**src/rtl/add_accum.sv**
```systemverilog
// -----------------------------------------------------------------------------
// add_accum
//
// Streaming unsigned accumulator placed downstream of the datapath adder.
// It takes COUNT consecutive WIDTH-bit operands over a valid/ready handshake,
// sums them, and presents the total on a registered output that has its own
// valid/ready handshake. With COUNT == 1 it acts as a one-stage registered
// pipe: every operand becomes a total.
//
// Parameters
//   WIDTH  operand/result width in bits (>= 2)
//   COUNT  operands summed into each result (>= 1)
//
// Ports
//   Clk        in   rising-edge clock
//   Rst_n      in   asynchronous, active-low reset
//   clear      in   synchronous abort of a partial accumulation
//   in_valid   in   in_data is valid
//   in_ready   out  block accepts in_data this cycle (combinational)
//   in_data    in   operand (unsigned)
//   out_valid  out  out_data holds a completed total
//   out_ready  in   consumer takes out_data this cycle
//   out_data   out  completed total (unsigned)
//   busy       out  partial accumulation in progress (cnt != 0)
//
// Build option
//   ADD_ACCUM_SATURATE_EN  when defined, a carry out of bit WIDTH-1 clamps the
//                          running sum to all-ones. When undefined, the sum
//                          wraps modulo 2^WIDTH.
// -----------------------------------------------------------------------------
module add_accum #(
    parameter int WIDTH = 64,
    parameter int COUNT = 4
) (
    input  logic             Clk,
    input  logic             Rst_n,
    input  logic             clear,
    input  logic             in_valid,
    output logic             in_ready,
    input  logic [WIDTH-1:0] in_data,
    output logic             out_valid,
    input  logic             out_ready,
    output logic [WIDTH-1:0] out_data,
    output logic             busy
);

    // Operand counter is at least one bit wide, even when COUNT == 1.
    localparam int               CNT_W    = (COUNT > 1) ? $clog2(COUNT) : 1;
    localparam logic [CNT_W-1:0] CNT_LAST = CNT_W'(COUNT - 1);
    localparam logic [CNT_W-1:0] CNT_ONE  = CNT_W'(1);

    logic [WIDTH-1:0] acc;
    logic [CNT_W-1:0] cnt;

    logic             in_fire;
    logic             out_fire;
    logic             last_operand;
    logic [WIDTH-1:0] next_sum;

    // -------------------------------------------------------------------------
    // Handshake decode
    // -------------------------------------------------------------------------
    // Input is refused during clear, and also while a finished total is
    // waiting on a stalled consumer. Accepting input then could complete a new
    // total with nowhere to put it.
    assign in_ready     = !clear && (!out_valid || out_ready);
    assign in_fire      = in_valid && in_ready;
    assign out_fire     = out_valid && out_ready;
    assign last_operand = (cnt == CNT_LAST);
    assign busy         = (cnt != '0);

    // -------------------------------------------------------------------------
    // Next running sum
    // -------------------------------------------------------------------------
    // The first operand of a total replaces the accumulator rather than adding
    // to it. acc is already zero at that point, but selecting in_data directly
    // keeps a stale acc out of the sum.
`ifdef ADD_ACCUM_SATURATE_EN
    logic [WIDTH:0] sum_wide;

    // NOTE: every variable assigned in an always_comb gets a value on every
    // path; a missing default here would infer a latch.
    always_comb begin
        sum_wide = '0;
        if (cnt == '0) begin
            sum_wide = {1'b0, in_data};
        end else begin
            sum_wide = {1'b0, acc} + {1'b0, in_data};
        end
        // Once the sum clamps to all-ones, any later non-zero operand carries
        // out again and adding zero leaves it unchanged. The clamp therefore
        // persists to the end of the total without extra state.
        next_sum = sum_wide[WIDTH] ? '1 : sum_wide[WIDTH-1:0];
    end
`else
    // Wrapping mode drops bit WIDTH, so a WIDTH-bit add gives the same result.
    always_comb begin
        next_sum = '0;
        if (cnt == '0) begin
            next_sum = in_data;
        end else begin
            next_sum = acc + in_data;
        end
    end
`endif

    // -------------------------------------------------------------------------
    // Accumulator and operand counter
    // -------------------------------------------------------------------------
    // NOTE: sequential state uses non-blocking assignments only. All registers
    // then update together on the edge, and no block sees another block's
    // new value within the same cycle.
    always_ff @(posedge Clk or negedge Rst_n) begin
        if (!Rst_n) begin
            acc <= '0;
            cnt <= '0;
        end else if (clear) begin
            // clear also holds in_ready low, so in_fire cannot occur here.
            acc <= '0;
            cnt <= '0;
        end else if (in_fire) begin
            if (last_operand) begin
                acc <= '0;
                cnt <= '0;
            end else begin
                acc <= next_sum;
                cnt <= cnt + CNT_ONE;
            end
        end
    end

    // -------------------------------------------------------------------------
    // Result register
    // -------------------------------------------------------------------------
    // A new total takes priority over retiring the old one. When the consumer
    // takes a total in the same cycle that the next one completes, out_valid
    // stays high and out_data advances. clear never touches this register, so
    // a pending total is still delivered.
    always_ff @(posedge Clk or negedge Rst_n) begin
        if (!Rst_n) begin
            out_valid <= 1'b0;
            out_data  <= '0;
        end else if (in_fire && last_operand) begin
            out_valid <= 1'b1;
            out_data  <= next_sum;
        end else if (out_fire) begin
            out_valid <= 1'b0;
        end
    end

`ifndef SYNTHESIS
    // The counter wraps only through completion or clear.
    cnt_in_range : assert property (
        @(posedge Clk) disable iff (!Rst_n) cnt <= CNT_LAST
    );

    // A stalled total holds its value until the consumer takes it.
    out_held_under_stall : assert property (
        @(posedge Clk) disable iff (!Rst_n)
        (out_valid && !out_ready) |=> (out_valid && $stable(out_data))
    );
`endif

endmodule

```
**config.mk**
```make
export PLATFORM = ihp-sg13g2
export DESIGN_NAME = add_accum
export DESIGN_NICKNAME = d
export VERILOG_FILES = /design/src/rtl/add_accum.sv
export SDC_FILE = /design/constraint.sdc
export NUM_CORES = 1
export LEC_CHECK = 0
export ABC_AREA = 1
export BUFFER_PORTS_ARGS = -buffer_cell sg13g2_buf_2
export CAP_MARGIN = 0
export CORE_ASPECT_RATIO = 0.9
export CORE_MARGIN = 20
export CORE_UTILIZATION = 30
export CTS_CLUSTER_SIZE = 8
export DETAILED_ROUTE_END_ITERATION = 10
export MAX_ROUTING_LAYER = Metal4
export PLACE_DENSITY = 0.45
export SETUP_SLACK_MARGIN = 0.05
export SLEW_MARGIN = 5
export SYNTH_ARGS = -nofsm -noshare
export SYNTH_HDL_FRONTEND = slang
export SYNTH_SLANG_ARGS = --single-unit
```
**constraint.sdc**
```tcl
create_clock -name Clk -period 7.6 [get_ports Clk]
set_input_delay 1.14 -clock Clk [delete_from_list [all_inputs] [get_ports Clk]]
set_output_delay 1.14 -clock Clk [all_outputs]
set_load 0.02 [all_outputs]
```
==> out/metrics.yaml, run 1 <==
cts_tree: "done"
ff_latch_area_um2: 6418
ys_warn_count: 1
drive_gt1_share_pct: 17.84
core_um2: 51010
violations: "fanout limit"
fin_crit_ns: 3.609
synth_seq_area_share_pct: 40.75
critPathLaunch: "in_data[0]"
postSynthCellCount: 1236
ys.flop_type: "dfrbpq_1"
vias_per_cell: 5.599
synth_area_per_cell_um2: 12.74
gp_congestion: 0.6275
fin_util_pct: 36.70
finalHoldViolations: 0
hpwlAfterDp_um: 28960
clkTransAtPathRegs_ns: 0.03
cts_max_level: 5
ys_ff_latch: 131
critPathSlowestCell: "nand3_1"
cap_violations: 0
max_freq_mhz: 277.1
n_tap_cell: 0
synthesis.nets: 1305
n_antenna_cell: 0
initial_core_util_pct: 30.87
cp_common_cell: "nand2_2"
wirelength_um: 35730
final.setup.tns_ns: 0
dr.pass1.iters: 5
cts.sinks: 131
path_max_fanout: 3
min_from: "out_data[62]"
max-slew-margin-rel_pct: 82.46
postCtsHoldBufs: 0
drt_iter0_markers: 253
status: "finished, violations left"
powerDensity_nw_per_um2: 148.3
drv_fanout: 1
finalSetupViolCount: 0
start_kind: "primary input"
multi_input_area_um2: 8383
finClkSkew_ns: 0.008494
grt_pass1_vias: 8891
dieHeight_um: 257.4
critPathKind: "in2reg"
peakVddDrop_uv: 4931
netlist_top_cells_area: "dfrbpq_1, nand2_1, nor2_1"
io_buffers: 135
numCtsBuffers: 49
num_io_pins: 136
synth.cell_area_um2: 15750
clockBufferDepth: 3
syn_to_final_growth_pct: 18.86
leakagePower_nw: 2096
die_area_um2: 72440
max_slew.worst_pin.slew_ns: 0.4397
synth_top_area_share_pct: 40.75
max_stage_delay_ns: 0.13
grt_usage_pct: 9.072
stdcell_area_um2: 18720
ant_nets: 0
rsz0062_at_grt: "no"
ctsRootBufferMaster: "buf_8"
crit_path_end_kind: "register"
detail_route.wl_per_cell_um: 24.52
path_delay_family: "simple AND/OR/NAND/NOR gates"
vias: 8158
ctsResizeCount: 0
synthDistinctLibCells: 30
slew_violations: 0
synth_top_area_cell: "dfrbpq_1"
required_ns: 7.85
cts_setup_buffers: 0
grt_pass1_wl_um: 55310
crit_arrival_ns: 3.86
worst-path-buf-inv: 2
r2r_start: "acc[2]"
whs_ns: 0.2938
antenna_found_initial: 0
timing.final.crit_share_pct: 47.48
grt-ovfl-total: 0
die_x_um: 281.5
grt_max_degree: 17
drc: 0
fillers: 3428
nets: 1525
clock_latency_ns: 0.38
post_dp_cell_area_um2: 17200
rows: 56
hold_class: "reg2reg"
==> final cells by class <==
cell class / instances / area share (%)
inverters: 115 / 3.354
clock inverters: 3 / 0.08724
clock buffers: 49 / 8.036
repair buffers: 210 / 9.451
multi-input cells: 949 / 44.78
flip-flops and latches: 131 / 34.29
==> per-stage QoR <==
step | instances | worst slack [ns] | total power, mW
2_1_floorplan | 1236 | 4.139 | 1.642
3_3_place_gp | 1405 | 3.672 | 1.900
5_1_grt | 1457 | 3.711 | 2.924
4_1_cts | 1457 | 3.997 | 2.809
6_report | 1457 | 3.991 | 2.775
3_5_place_dp | 1405 | 3.604 | 1.898
==> placed cells by master (no fill, tap or decap), drive strengths merged <==
master,n
a21o,2
inv,118
nor2,177
and2,10
or2,8
nand2,314
o21ai,128
a221oi,6
nor3,6
mux2,2
nand4,1
xnor2,45
a21oi,131
nand3,38
and3,2
dfrbpq,131
xor2,13
nand2b,32
nor2b,32
nor4,2
buf,259
==> routing by layer <==
metal / part of all wire [%] / vias to the layer above / GRT usage, % / wire length [µm]
Metal3: 49 / 41 / 11.85 / 17620
Metal4: 0.68 / 0 / 0 / 243
Metal2: 50 / 3632 / 14.51 / 17870
Metal1: - / 4485 / - / -
Metal5: 0 / - / - / 0
==> registers in the layout, indices dropped and copies added (netlist names) <==
signal and cells:
acc 64, cnt 2, out_data 64, out_valid 1
==> Yosys cell counts (4+ instances only) <==
cell,instances
nor2_1,177
nand2b_1,31
a21oi_1,130
xnor2_1,45
nor2b_1,31
and2_1,10
buf_2,4
dfrbpq_1,131
inv_1,114
nand3_1,38
nand2_2,70
nand2_1,244
buf_1,35
nor3_1,5
xor2_1,13
or2_1,7
o21ai_1,128
a221oi_1,6
==> logic make-up (layout without fill, tap and decap cells) <==
| logic type | after synthesis | after routing | synth area share (%) |
|---|---|---|---|
| compound gates | 267 | 267 | 15.67 |
| mux | 2 | 2 | 0.2304 |
| buf+inv | 156 | 377 | 6.015 |
| xor+xnor | 58 | 58 | 5.346 |
| simple gates | 622 | 622 | 31.99 |
| flops | 131 | 131 | 40.75 |
==> power breakdown <==
part | internal [mW] | switching (mW) | total, mW
clock | 0.625 | 0.272 | 0.898
sequential | 1.17 | 0.0618 | 1.23
combinational | 0.235 | 0.408 | 0.644
==> tightest hold or removal path, stage by stage, from the launching register on <==
cell      delay [ns]
dfrbpq_1        0.18
nand2_1         0.04
nand2_1         0.04
==> final timing paths <==
path,endpoint,slack (ns),depth (start not counted)
hold / removal,out_data[62],0.29,2
min in group asynchronous,out_data[52],0.99,1
hold reg to reg,out_data[62],0.29,2
max in group asynchronous,out_data[32],5.12,7
setup / recovery,out_data[60],3.99,41
setup reg to reg,out_data[60],4.60,38
Power figures use the tool's default switching activity.
==> run 2, diff against run 1 <==
==> constraint.sdc (replaced) <==
create_clock -name Clk -period 3.6 [get_ports Clk]
set_input_delay 0.54 -clock Clk [delete_from_list [all_inputs] [get_ports Clk]]
set_output_delay 0.54 -clock Clk [all_outputs]
set_load 0.02 [all_outputs]
==> out/metrics.yaml, run 2 (synthesized netlist as in run 1, its figures left out) <==
required_ns: 3.86  # -3.99 ns
dr.pass1.iters: 4  # -1
slew_violations: 0  # unchanged
final_common_cell: "nand2_1"
status: "finished, violations left"
grt_max_degree: 17  # unchanged
detail_route.wl_per_cell_um: 25.00  # +1.9%
fillers: 3409  # -0.55%
core_um2: 51010  # unchanged
r2r_setup_slack_ns: 0.66  # -3.94 ns
grt_pass1_vias: 9006  # +1.3%
cap_violations: 0  # unchanged
cp_common_cell: "nand2_2"
top_regs: "acc x64, out_data x64, cnt x2"
max-slew-margin-rel_pct: 88.50  # +6.0 points
drc: 0  # unchanged
n_antenna_cell: 0  # unchanged
path_delay_family: "simple AND/OR/NAND/NOR gates"
violations: "fanout limit"
postCtsHoldBufs: 0  # unchanged
ctsResizeCount: 0  # unchanged
final.setup.tns_ns: 0  # unchanged
cts_tree: "done"
worst-path-buf-inv: 1  # -1
hold_class: "reg2reg"
rsz0062_at_grt: "no"
clockBufferDepth: 3  # unchanged
grt_pass1_wl_um: 56530  # +2.2%
dieHeight_um: 257.4  # unchanged
die_x_um: 281.5  # unchanged
n_tap_cell: 0  # unchanged
layout_common_cells: "nand2_1, nor2_1, buf_2, dfrbpq_1, a21oi_1"
cts_max_level: 5  # unchanged
wirelength_um: 36630  # +2.5%
syn_to_final_growth_pct: 19.30
leakagePower_nw: 2096  # about the same
fin_crit_ns: 2.964
vias_per_cell: 5.611  # +0.21%
drt_iter0_markers: 238  # -5.9%
finalNonFillerCells: 1465  # +0.55%
hpwlAfterDp_um: 29240  # +0.98%
finClkSkew_ns: 0.01355  # +0.005053 ns
max_stage_delay_ns: 0.12  # about the same
crit_arrival_ns: 3.22  # -0.64 ns
finalSetupViolCount: 0  # unchanged
io_buffers: 135  # unchanged
crit_path_end_kind: "register"
hold_depth: 2  # unchanged
worst-r2r-cell-count: 41  # +7.9%
grt_usage_pct: 9.246  # +0.17 points
drv_fanout: 1  # unchanged
timing.final.crit_share_pct: 82.34
start_kind: "primary input"
gp_congestion: 0.6276  # about the same
dr_wl_metal3_um: 17680  # +0.37%
clock_latency_ns: 0.38  # about the same
initial_core_util_pct: 30.87  # unchanged
die_area_um2: 72440  # unchanged
powerDensity_nw_per_um2: 313.1  # +110%
nets: 1533  # +0.52%
max_freq_mhz: 337.4
max_slew.worst_pin.slew_ns: 0.2883  # -0.1514 ns
antenna_found_initial: 0  # unchanged
ant_nets: 0  # unchanged
path_depth: 43  # +4.9%
ctsRootBufferMaster: "buf_8"
path_max_fanout: 3  # unchanged
peakVddDrop_uv: 6920  # +40%
clkTransAtPathRegs_ns: 0.02  # about the same
cts.sinks: 131  # unchanged
drive_gt1_share_pct: 18.16  # +0.31 points
finalHoldViolations: 0  # unchanged
placed_cells: 1413  # +0.57%
metal2Wirelength_um: 18660  # +4.4%
grt-ovfl-total: 0  # unchanged
vias: 8220  # +0.76%
num_io_pins: 136  # unchanged
top_layer_used: "Metal4"
numCtsBuffers: 49  # unchanged
critPathSlowestCell: "xnor2_1"
wl_metal4_um: 282  # +16%
cts_setup_buffers: 0  # unchanged
critPathKind: "in2reg"
rows: 56  # unchanged
## run 2: changes by cell type in the layout (fill, tap and decap cells not counted), sizes merged
cell  previous run  this run
buf            259       267
## run 2: power by group
part / switching (mW) / internal [mW] / total (mW)
Combinational: 0.860 / 0.500 / 1.36
Sequential: 0.133 / 2.47 / 2.60
Clock: 0.596 / 1.32 / 1.92
## run 2: area by class of cell
type	instances	area, µm²	area share [%]
clock buffers	49	1504	8.007
clock inverters	3	16.33	0.08692
inverters	115	627.8	3.342
multi-input cells	949	8383	44.62
flip-flops and latches	131	6418	34.16
repair buffers	218	1838	9.784
## run 2: metrics by stage
step           instance area [µm²]  util (%)  total power, mW  setup slack (ns)  hold slack (ns)
2_1_floorplan                15750         -            3.466            0.7392           0.2761
3_3_place_gp                 17270     33.85            4.015            0.2944           0.2887
3_5_place_dp                 17270     33.85            4.012            0.2470           0.2851
4_1_cts                      18790     36.83            5.960            0.6300           0.2940
5_1_grt                      18790     36.83            6.203            0.2850           0.2995
6_report                     18790     36.83            5.881            0.6359           0.2957
## run 2: metal layers
metal   GRT usage (%)  vias up
Metal5              -        -
Metal3          11.86       36
Metal1              -     4505
Metal2          15.08     3679
Metal4              0        0
## run 2: worst paths after layout
path / endpoint / startpoint
setup reg to reg: out_data[62] / acc[2]
min in group asynchronous: out_data[52] / Rst_n
max in group asynchronous: out_data[28] / Rst_n
hold reg to reg: out_data[63] / out_data[63]
setup / recovery: out_data[62] / in_data[1]
hold / removal: out_data[63] / out_data[63]
## run 2: worst register-to-register path, delay by kind of cell, from the launching register on
family / cells / stage delay, ns
XOR/XNOR: 1 / 0.17
flip-flops: 1 / 0.21
AND/OR/NAND/NOR: 40 / 2.42
==> run 3, diff against run 2 <==
--- a/config.mk
+++ b/config.mk
@@ -14,7 +14,7 @@
 export CTS_CLUSTER_SIZE = 8
 export DETAILED_ROUTE_END_ITERATION = 10
 export MAX_ROUTING_LAYER = Metal4
-export PLACE_DENSITY = 0.45
+export PLACE_DENSITY = 0.47
 export SETUP_SLACK_MARGIN = 0.05
 export SLEW_MARGIN = 5
 export SYNTH_ARGS = -nofsm -noshare
==> constraint.sdc (replaced) <==
create_clock -name Clk -period 2.7 [get_ports Clk]
set_input_delay 0.405 -clock Clk [delete_from_list [all_inputs] [get_ports Clk]]
set_output_delay 0.405 -clock Clk [all_outputs]
set_load 0.02 [all_outputs]
==> out/metrics.yaml, run 3 (synthesized netlist as in run 1, its figures left out) <==
status: "finished, violations left"
violations: "fanout limit, setup timing"
top_regs: "acc x64, out_data x64, cnt x2"
r2r_start: "acc[1]"
cts_max_level: 5  # unchanged
fin_crit_ns: 3.018
final.setup.tns_ns: -5.523  # -5.523 ns
crit_arrival_ns: 3.27  # +0.05 ns
finalSetupViolCount: 44  # +44
worst-r2r-cell-count: 38  # -7.3%
max_stage_delay_ns: 0.20  # +0.08 ns
drc: 0  # unchanged
peakVddDrop_uv: 10510  # +52%
hold_class: "in2reg"
grt_usage_pct: 10.23  # +0.98 points
dieHeight_um: 257.4  # unchanged
wirelength_um: 39510  # +7.9%
syn_to_final_growth_pct: 31.62
drive_gt1_share_pct: 19.25  # +1.1 points
rows: 56  # unchanged
metal2Wirelength_um: 20670  # +11%
hpwlAfterDp_um: 29500  # +0.88%
dp_worst_setup_slack_ns: -0.4384  # -0.6854 ns
power_mw: 8.025  # +36%
grt_max_degree: 17  # unchanged
drv_fanout: 1  # unchanged
r2r_setup_slack_ns: -0.32  # -0.98 ns
n_tap_cell: 0  # unchanged
cts.sinks: 131  # unchanged
critPathKind: "reg2reg"
start_kind: "register"
ctsRootBufferMaster: "buf_8"
cp_common_cell: "buf_1"
initial_core_util_pct: 30.87  # unchanged
die_area_um2: 72440  # unchanged
antenna_found_initial: 0  # unchanged
rsz0062_at_grt: "yes"
wl_metal4_um: 1070  # +280%
min_from: "out_ready"
detail_route.wl_per_cell_um: 23.48  # -6.1%
vias: 9073  # +10%
drt_iter0_markers: 294  # +24%
finalWorstSetupSlack_ns: -0.3181  # -0.9540 ns
grt-ovfl-total: 0  # unchanged
holdPathEnd: "out_valid"
dr_wl_metal3_um: 17770  # +0.50%
hold_depth: 3  # +1
required_ns: 2.95  # -0.91 ns
clockBufferDepth: 3  # unchanged
io_buffers: 135  # unchanged
max-slew-margin-rel_pct: 86.77  # -1.7 points
timing.final.crit_share_pct: 111.8
multi_input_area_um2: 8444  # +0.74%
numCtsBuffers: 49  # unchanged
cap_violations: 0  # unchanged
whs_ns: 0.2309  # -0.06477 ns
max_slew.worst_pin.slew_ns: 0.3318  # +0.04351 ns
gp_congestion: 0.6366  # +1.4%
final_common_cell: "buf_1"
critPathSlowestCell: "dfrbpq_2"
ff_latch_area_um2: 6423  # about the same
core_um2: 51010  # unchanged
die_x_um: 281.5  # unchanged
num_io_pins: 136  # unchanged
cts_tree: "done"
path_max_fanout: 3  # unchanged
dr.pass1.iters: 4  # unchanged
grt_pass1_vias: 9879  # +9.7%
fillers: 3377  # -0.94%
finClkSkew_ns: 0.009937  # -0.003610 ns
clock_latency_ns: 0.38  # about the same
nets: 1751  # +14%
rr_endpoint: "acc[16]"
n_antenna_cell: 0  # unchanged
vias_per_cell: 5.391  # -3.9%
ant_nets: 0  # unchanged
leakagePower_nw: 1989  # -5.1%
layout_common_cells: "buf_1, nand2_1, nor2_1, buf_2"
slew_violations: 0  # unchanged
max_freq_mhz: 331.3
powerDensity_nw_per_um2: 387.2  # +24%
grt_pass1_wl_um: 62300  # +10%
crit_path_end_kind: "register"
finalHoldViolations: 0  # unchanged
clkTransAtPathRegs_ns: 0.03  # about the same
run 3: critical path, delay by kind of cell, from the launching register on:
kind                   cells  cell delay (ns)
buffers and inverters     20             1.35
AND/OR/NAND/NOR           14             0.97
XOR/XNOR                   2             0.21
flip-flops                 1             0.20
AO/OA/AOI/OAI              2             0.16
run 3: power by group:
group / total (mW) / switching (mW) / internal [mW]
clock network: 2.53 / 0.765 / 1.76
logic: 2.03 / 1.22 / 0.811
registers: 3.47 / 0.175 / 3.30
run 3: worst max path at each step:
stage | to | start | cells past startpoint | slack, ns
floorplan | acc[60] | in_data[0] | 41 | -0.02
global placement | acc[56] | in_data[1] | 41 | -0.36
detailed placement | acc[60] | in_data[1] | 40 | -0.44
CTS | acc[60] | acc[1] | 40 | -0.12
global route | acc[16] | acc[1] | 38 | -0.57
finish | acc[16] | acc[1] | 38 | -0.32
run 3: through the flow:
stage	cell area (µm²)	cells	util, %
finish	20730	1683	40.63
global route	20730	1683	40.63
CTS	20770	1727	40.72
detailed placement	17820	1484	34.94
global placement	17820	1484	34.94
floorplan	15760	1236	-
run 3: final cells by class:
type                       instances  area share, %
inverter                         115          3.038
clock buffer                      49          7.257
sequential                       131          30.99
multi-input combinational        949          40.74
clock inverter                     3        0.07879
timing repair buffer             436          17.89
run 3: metal layers:
layer / GRT usage, % / part of all wire [%]
Metal2: 17.56 / 52
Metal4: 0.6044 / 2.7
Metal5: - / 0
Metal3: 11.98 / 45
run 3: what timing repair did:
| item | 4_1_cts | 5_1_grt |
|---|---|---|
| setup endpoints to repair | 30 | 73 |
| setup buffers | 211 | 82 |
| hold buffers | 0 | 0 |
| hold endpoints to repair | 0 | 0 |
| resized for setup | 14 | 51 |
| pin swaps | 14 | 19 |
